### src/rtl/ex_mem_pipe_pkg.sv
// Shared EX->MEM definitions: field widths, NOP encodings, the bundle layout
// and the controller's stall-vector bit positions.
package pipe_defs;

    localparam int DATA_W_DEF  = 32;
    localparam int PC_W_DEF    = 32;
    localparam int RADDR_W_DEF = 5;
    localparam int WE_W_DEF    = 4;
    localparam int ALUOP_W_DEF = 8;

    localparam logic [ALUOP_W_DEF-1:0] ALUOP_NOP = '0;
    localparam logic [WE_W_DEF-1:0]    WREG_DIS  = '0;

    typedef struct packed {
        logic                   valid;
        logic [RADDR_W_DEF-1:0] wd;
        logic [WE_W_DEF-1:0]    wreg;
        logic [DATA_W_DEF-1:0]  wdata;
        logic [ALUOP_W_DEF-1:0] aluop;
        logic [DATA_W_DEF-1:0]  mem_addr;
        logic [DATA_W_DEF-1:0]  reg2;
        logic [PC_W_DEF-1:0]    pc;
    } ex_mem_bundle_t;

    // Bit positions within the controller's stall vector.
    localparam int STALL_W   = 6;
    localparam int STALL_PC  = 0;
    localparam int STALL_IF  = 1;
    localparam int STALL_ID  = 2;
    localparam int STALL_EX  = 3;
    localparam int STALL_MEM = 4;
    localparam int STALL_WB  = 5;

    function automatic logic [2:0] count_valid(input logic [3:0] v);
        count_valid = 3'(v[0]) + 3'(v[1]) + 3'(v[2]) + 3'(v[3]);
    endfunction

endpackage

### src/rtl/ex_mem_pipe_slice.sv
// One register slice of the EX->MEM pipe; clear beats hold beats bubble beats load.
module pipe_slice #(
    parameter int W = 8
) (
    input  logic         clk,
    input  logic         rst,
    input  logic         clear,
    input  logic         hold,
    input  logic         bubble,
    input  logic [W-1:0] d,
    output logic [W-1:0] q
);

    always_ff @(posedge clk or posedge rst) begin
        if (rst) begin
            q <= '0;
        end else if (clear) begin
            q <= '0;
        end else if (hold) begin
            q <= q;
        end else if (bubble) begin
            q <= '0;
        end else begin
            q <= d;
        end
    end

endmodule

### src/rtl/ex_mem_pipe.sv
// EX->MEM pipeline register with DEPTH retiming slices, stall/bubble/flush
// control and a registered count of valid slices.
module ex_mem_pipe
    import pipe_defs::*;
#(
    parameter int DATA_W  = 32,
    parameter int PC_W    = 32,
    parameter int RADDR_W = 5,
    parameter int WE_W    = 4,
    parameter int ALUOP_W = 8,
    parameter int DEPTH   = 1
) (
    input  logic               clk,
    input  logic               rst,
    input  logic               ex_stall,
    input  logic               mem_stall,
    input  logic               flush,
    input  logic               ex_valid,
    input  logic [RADDR_W-1:0] ex_wd,
    input  logic [WE_W-1:0]    ex_wreg,
    input  logic [DATA_W-1:0]  ex_wdata,
    input  logic [ALUOP_W-1:0] ex_aluop,
    input  logic [DATA_W-1:0]  ex_mem_addr,
    input  logic [DATA_W-1:0]  ex_reg2,
    input  logic [PC_W-1:0]    ex_pc,
    output logic               mem_valid,
    output logic [RADDR_W-1:0] mem_wd,
    output logic [WE_W-1:0]    mem_wreg,
    output logic [DATA_W-1:0]  mem_wdata,
    output logic [ALUOP_W-1:0] mem_aluop,
    output logic [DATA_W-1:0]  mem_mem_addr,
    output logic [DATA_W-1:0]  mem_reg2,
    output logic [PC_W-1:0]    mem_pc,
    output logic [2:0]         occupancy
);

    localparam int BW = 1 + RADDR_W + WE_W + DATA_W + ALUOP_W + DATA_W + DATA_W + PC_W;

    if (DEPTH < 1 || DEPTH > 4) begin : g_bad_depth
        $error("ex_mem_pipe: DEPTH must be within 1..4");
    end

    logic [BW-1:0]    ex_bundle;
    logic [BW-1:0]    slice_d [DEPTH];
    logic [BW-1:0]    slice_q [DEPTH];
    logic [DEPTH-1:0] valid_q;
    logic [DEPTH-1:0] valid_next;
    logic [2:0]       occ_q;

    // An invalid instruction must never write or issue a memory op downstream.
    assign ex_bundle = {ex_valid,
                        ex_wd,
                        ex_valid ? ex_wreg  : WE_W'(WREG_DIS),
                        ex_wdata,
                        ex_valid ? ex_aluop : ALUOP_W'(ALUOP_NOP),
                        ex_mem_addr,
                        ex_reg2,
                        ex_pc};

    for (genvar k = 0; k < DEPTH; k++) begin : g_slice
        if (k == 0) begin : g_head
            assign slice_d[k] = ex_bundle;
        end else begin : g_tail
            assign slice_d[k] = slice_q[k-1];
        end

        pipe_slice #(.W(BW)) u_slice (
            .clk    (clk),
            .rst    (rst),
            .clear  (flush),
            .hold   (mem_stall),
            .bubble (ex_stall && (k == 0)),
            .d      (slice_d[k]),
            .q      (slice_q[k])
        );

        assign valid_q[k] = slice_q[k][BW-1];
    end

    always_comb begin
        valid_next = valid_q;
        if (flush) begin
            valid_next = '0;
        end else if (!mem_stall) begin
            valid_next[0] = ex_valid && !ex_stall;
            for (int k = 1; k < DEPTH; k++) begin
                valid_next[k] = valid_q[k-1];
            end
        end
    end

    // Counting the next-state valid bits keeps occupancy in step with the slices.
    always_ff @(posedge clk or posedge rst) begin
        if (rst) begin
            occ_q <= '0;
        end else begin
            occ_q <= count_valid(4'(valid_next));
        end
    end

    assign occupancy = occ_q;

    assign {mem_valid, mem_wd, mem_wreg, mem_wdata, mem_aluop,
            mem_mem_addr, mem_reg2, mem_pc} = slice_q[DEPTH-1];

endmodule
### config.mk
export PLATFORM = ihp-sg13g2
export DESIGN_NAME = ex_mem_pipe
export DESIGN_NICKNAME = d
export VERILOG_FILES = /design/src/rtl/ex_mem_pipe_pkg.sv /design/src/rtl/ex_mem_pipe_slice.sv /design/src/rtl/ex_mem_pipe.sv
export SDC_FILE = /design/constraint.sdc
export NUM_CORES = 1
export LEC_CHECK = 0
export ABC_CLOCK_PERIOD_IN_PS = 6600
export BUFFER_PORTS_ARGS = -buffer_cell sg13g2_buf_4
export CELL_PAD_IN_SITES_DETAIL_PLACEMENT = 1
export CELL_PAD_IN_SITES_GLOBAL_PLACEMENT = 1
export CORE_MARGIN = 20
export CORE_UTILIZATION = 42
export DETAILED_ROUTE_END_ITERATION = 8
export PLACE_DENSITY = 0.95
export SLEW_MARGIN = 20
export SYNTH_ARGS = -nofsm -noshare
export SYNTH_HDL_FRONTEND = slang
export SYNTH_SLANG_ARGS = --single-unit
### constraint.sdc
create_clock -name clk -period 6.6 [get_ports clk]
set_input_delay 0.33 -clock clk [delete_from_list [all_inputs] [get_ports clk]]
set_output_delay 0.33 -clock clk [all_outputs]
set_load 0.03 [all_outputs]
**Yosys cells after proc, flatten, opt, wreduce, memory -nomap -nowiden**

Cells that the tools add are included.

- Register bits after elaboration: 147
- Bits in latches: 0
- Memory bits (writable): 0
- ROM bits: 0
- Input port bits: 151
- Output and inout bits: 149
- Word-level logic and storage cells: 12
- Memories kept: 0

- $add $sub $neg: 0
- Multiply operators: 0
- Div/mod/pow operators: 0
- $lt $le $gt $ge: 0
- Eq/ne operators: 1
- Shift operators: 0
- Mux-type cells: 7
- Bitwise logic cells: 0
- Reductions and logical operators: 2

Operator list:

| cell | count |
|---|---|
| two-way mux 146 bit | 3 |
| two-way mux 8 bit | 1 |
| two-way mux 4 bit | 1 |
| two-way mux 1 bit | 2 |
| inequality test 2 x 1 -> 1 bit, second input constant | 1 |
| logical AND 1 bit | 1 |
| logical NOT 1 bit | 1 |

**Depth between registers and ports, before layout**

- Depth in word-level cells: 4
- Mapped depth: 6
- Gate-level depth less buffers: 3

**Cells and area by module**

A second synthesis with hierarchy kept.

- Cells, all modules: 675
- Area, all modules: 13025.6 sq um

By module, submodules not included:

| module | times used | cells an instance | area an instance (sq um) | seq. area each (sq um) |
|---|---|---|---|---|
| pipe_slice | 1 | 653 | 12777.0 | 7152.4 |
| ex_mem_pipe | 1 | 22 | 248.6 | 49.0 |

**Least setup slack after synthesis**

OpenSTA, ideal clock, no wires.

- Path kind: input to register
- From: input ex_stall
- To: register g_slice[0].u_slice.q[69]
- Setup time: 0.124 ns
- Data arrival time: 0.791 ns
- Data required time: 6.476 ns
- Setup slack: 5.685 ns
- Stages on the path: 6
- Buffers on the path: 3
- Cell sequence: buf_8 buf_16 buf_8 nand2b_1 o21ai_1 nor2b_1

- Word-level cells in the longest chain between the ends: 3

RTL lines:

| item | RTL line | text |
|---|---|---|
| from (decl) | ex_mem_pipe.sv:15 | `input logic ex_stall,` |
| two-way mux 146 bit | ex_mem_pipe_slice.sv:21 | `end else if (bubble) begin` |
| two-way mux 146 bit | ex_mem_pipe_slice.sv:19 | `end else if (hold) begin` |
| two-way mux 146 bit | ex_mem_pipe_slice.sv:17 | `end else if (clear) begin` |
| to (signal assigned) | ex_mem_pipe_slice.sv:20 | `q <= q;` |
| to (decl) | ex_mem_pipe_slice.sv:11 | `output logic [W-1:0] q` |

Every way passes these cells. The select of a mux whose other input is x is not followed.
A chain may end at the register's enable or synchronous reset.

**Worst setup path after layout**

- From: input mem_stall
- To: register g_slice[0].u_slice.q[109]

- Word-level cells in the longest chain between the ends: 1

RTL lines:

| item | RTL line | text |
|---|---|---|
| from (decl) | ex_mem_pipe.sv:16 | `input logic mem_stall,` |
| inequality test 2 x 1 -> 1 bit (no line) | -- |  |

Every way passes these cells.

==> qor.yml <==
timing:
  fanout_violations: 1
  rsz0062_at_grt: "no"
  drv_slew: 0
  worst_pin_slew_ns: 0.257
  fin_crit_sh: 0.215
  clock_skew_ns: 0.0000608
  min_period_ns: 1.42
  finalSetupViolations: 0
  max_clock_freq_ghz: 0.705
  slew_headroom: 0.897
  layout_setup_ws_ns: 5.18
  hold_violations: 0
  setup-tns-final_ns: 0
cells_and_area:
  ff_latch_area_sq_um: 7200
  syn2layout_area_growth_pct: 43.4
  fillCellCount: 2013
  stdcell_count: 1197
  fin_util: 0.615
  fin_area_sq_um: 18900
  multiInputGateArea_sq_um: 4950
  layout.nets: 1337
  diodes: 0
  drive_above_1_share: 0.290
cts:
  cts_root_buf: "buf_8"
  clockBufferDepth: 3
  clk_latency_ns: 0.37
  hold_buffers: 0
  cts_buffers: 49
  clkTransAtPathRegs_ns: 0.03
  clock-sinks: 147
  cts-resized-gates: 0
  cts_tree: "done"
  cts-htree-levels: 5
  cts_setup_buffers: 0
power:
  p_sw_frac: 0.179
  p_seq_frac: 0.493
  powerDensity_nw_per_um2: 135
  p_int_mw: 2.09
  p_comb_frac: 0.096
  total_leakage_power_nw: 774
  clkPwrFrac: 0.411
  ir_worst_vdd_mv: 3.76
  switchingPower_mw: 0.457
drt:
  vias_per_cell: 5.68
  vias: 6804
  metal3_length_um: 15100
  drt-metal2-wl_um: 22700
  wl_per_cell_um: 32.3
  first_pass_iters: 4
  antenna_left: 0
  drc: 0
  drtIter0Drc: 359
  finalWirelength_um: 38600
  metal4WireLength_um: 818
logic_synthesis:
  synth_area_sq_um: 13200
  synth_area_leaders: "dfrbpq_1 55%, nor2b_1 9.9%, nand2b_1 9.2%"
  ys_warn_count: 1
  synthCells: 789
  synth_top_area_share: 0.546
  yosysMostFrequentCell: "dfrbpq_1"
  yosys.area_share.simple: 0.273
  synth_comb_area_leader: "simple AND/OR/NAND/NOR gates"
  syn_avg_cell_area_sq_um: 16.7
  synth_top_area_cell: "dfrbpq_1"
  synth_mux_area_frac: 0
  ys_ff_latch: 147
  yosys_most_used_dff: "dfrbpq_1"
  synth_cell_types: 16
  synth_xor_area_frac: 0
  synthTopCellsByCount: "147 x dfrbpq_1, 144 x nor2b_1, 133 x nand2_1, 133 x nand2b_1, 132 x o21ai_1"
  ys_seq_area_frac: 0.546
  synth-compound-area-share: 0.103
critical_path:
  cp-start-kind: "primary input"
  crit_type: "primary input to register"
  worstPathArrival_ns: 1.67
  cp_max_fo: 8
  critPathRequiredTime_ns: 6.85
  worstSetupEndpointType: "register"
floorplan:
  dieArea_sq_um: 47200
  io-pin-count: 300
  rows: 46
  die_h_um: 217
  core_area_sq_um: 30700
  die_x_um: 217
  start_util: 0.429
  num_tap_cells: 0
grt:
  grt_usage: 0.108
  grt_use_metal2: 0.296
  grt_pass1_wl_um: 57300
  metal4_usage: 0.00242
  globalRoutemetal3Util: 0.150
  grt_max_degree: 17
  grt.busiest_layer: "Metal2"
  overflow: 0
  first_global_vias: 7091
  antenna_found_initial: 0
min_path:
  hold_path.class: "primary input to register"
placed_design:
  dp_hpwl_um: 29900
  place_ws_ns: 4.88
  place_area_sq_um: 17300
  dp.cells: 1135
  gp_congestion: 0.612
  numPortBuffers: 297
outcome:
  violations: "max-fanout violations"
  status: "complete, but fails checks"
flow_run:
  drv_cap: 0
-- critical path, cell delays in order --
cell	delay, ns
buf_4	0.09
buf_1	0.18
buf_1	0.20
buf_1	0.16
buf_1	0.23
buf_1	0.19
nand2_1	0.10
o21ai_1	0.06
nor2b_1	0.12
-- cells in the final DEF, fill, tap and decap left out, drive strengths merged --
| master | netlist | final |
|---|---|---|
| buf | 68 | 462 |
| a22oi | 13 | 13 |
| nand2b | 133 | 133 |
| inv | 1 | 14 |
| nor2 | 14 | 14 |
| a21oi | 2 | 2 |
| tielo | 1 | 2 |
| o21ai | 132 | 132 |
| nor2b | 145 | 145 |
| dfrbpq | 147 | 147 |
| nand2 | 133 | 133 |
-- kinds of logic (layout without fill, tap and decap cells) --
group                  after synthesis  count (layout)
and+or+nand+nor                    425             425
AOI/OAI and AO/OA                  147             147
DFF                                147             147
buffers and inverters               69             476
other                                1               2
-- final cells by class --
cell class | count | area share
inverters | 1 | 0.000288
clock inverters | 13 | 0.00374
clock buffers | 49 | 0.0796
multi-input cells | 572 | 0.262
repair buffers | 413 | 0.273
tie cells | 2 | 0.000768
flip-flops and latches | 147 | 0.381
-- final timing paths --
| path | from | end | slack, ns | cells after the start |
|---|---|---|---|---|
| setup / recovery | mem_stall | g_slice[0].u_slice.q[109] | 5.18 | 9 |
| hold / removal | flush | g_slice[0].u_slice.q[3] | 0.12 | 2 |
| setup reg to reg | g_slice[0].u_slice.q[117] | g_slice[0].u_slice.q[117] | 5.94 | 3 |
| hold reg to reg | g_slice[0].u_slice.q[101] | g_slice[0].u_slice.q[101] | 0.33 | 2 |
| max in group asynchronous | rst | g_slice[0].u_slice.q[85] | 5.30 | 6 |
| min in group asynchronous | rst | g_slice[0].u_slice.q[25] | 0.28 | 2 |
-- per-layer routing --
metal,share of wire,vias up
Metal1,-,3455
Metal2,0.59,3255
Metal3,0.39,94
Metal4,0.021,0
Metal5,0,-
-- per-stage QoR --
step	hold slack (ns)	power, mW
final	0.119	2.55
after global routing	0.104	2.62
after CTS	0.108	2.56
after detailed placement	0.321	1.51
after global placement	0.313	1.50
after floorplan	0.382	1.41
-- registers in the layout, indices dropped and copies added (netlist names) --
signal             cells
g_slice.u_slice.q    146
occupancy              1
-- power by group through the flow --
stage                     Combinational (mW)  Clock [mW]  Sequential [mW]
final                                  0.245        1.05             1.26
after global routing                   0.262        1.10             1.26
after global placement                 0.235           0             1.27
after CTS                              0.245        1.05             1.26
after floorplan                        0.110           0             1.30
after detailed placement               0.241           0             1.27
Note: power is estimated with default switching activity, not from simulation.
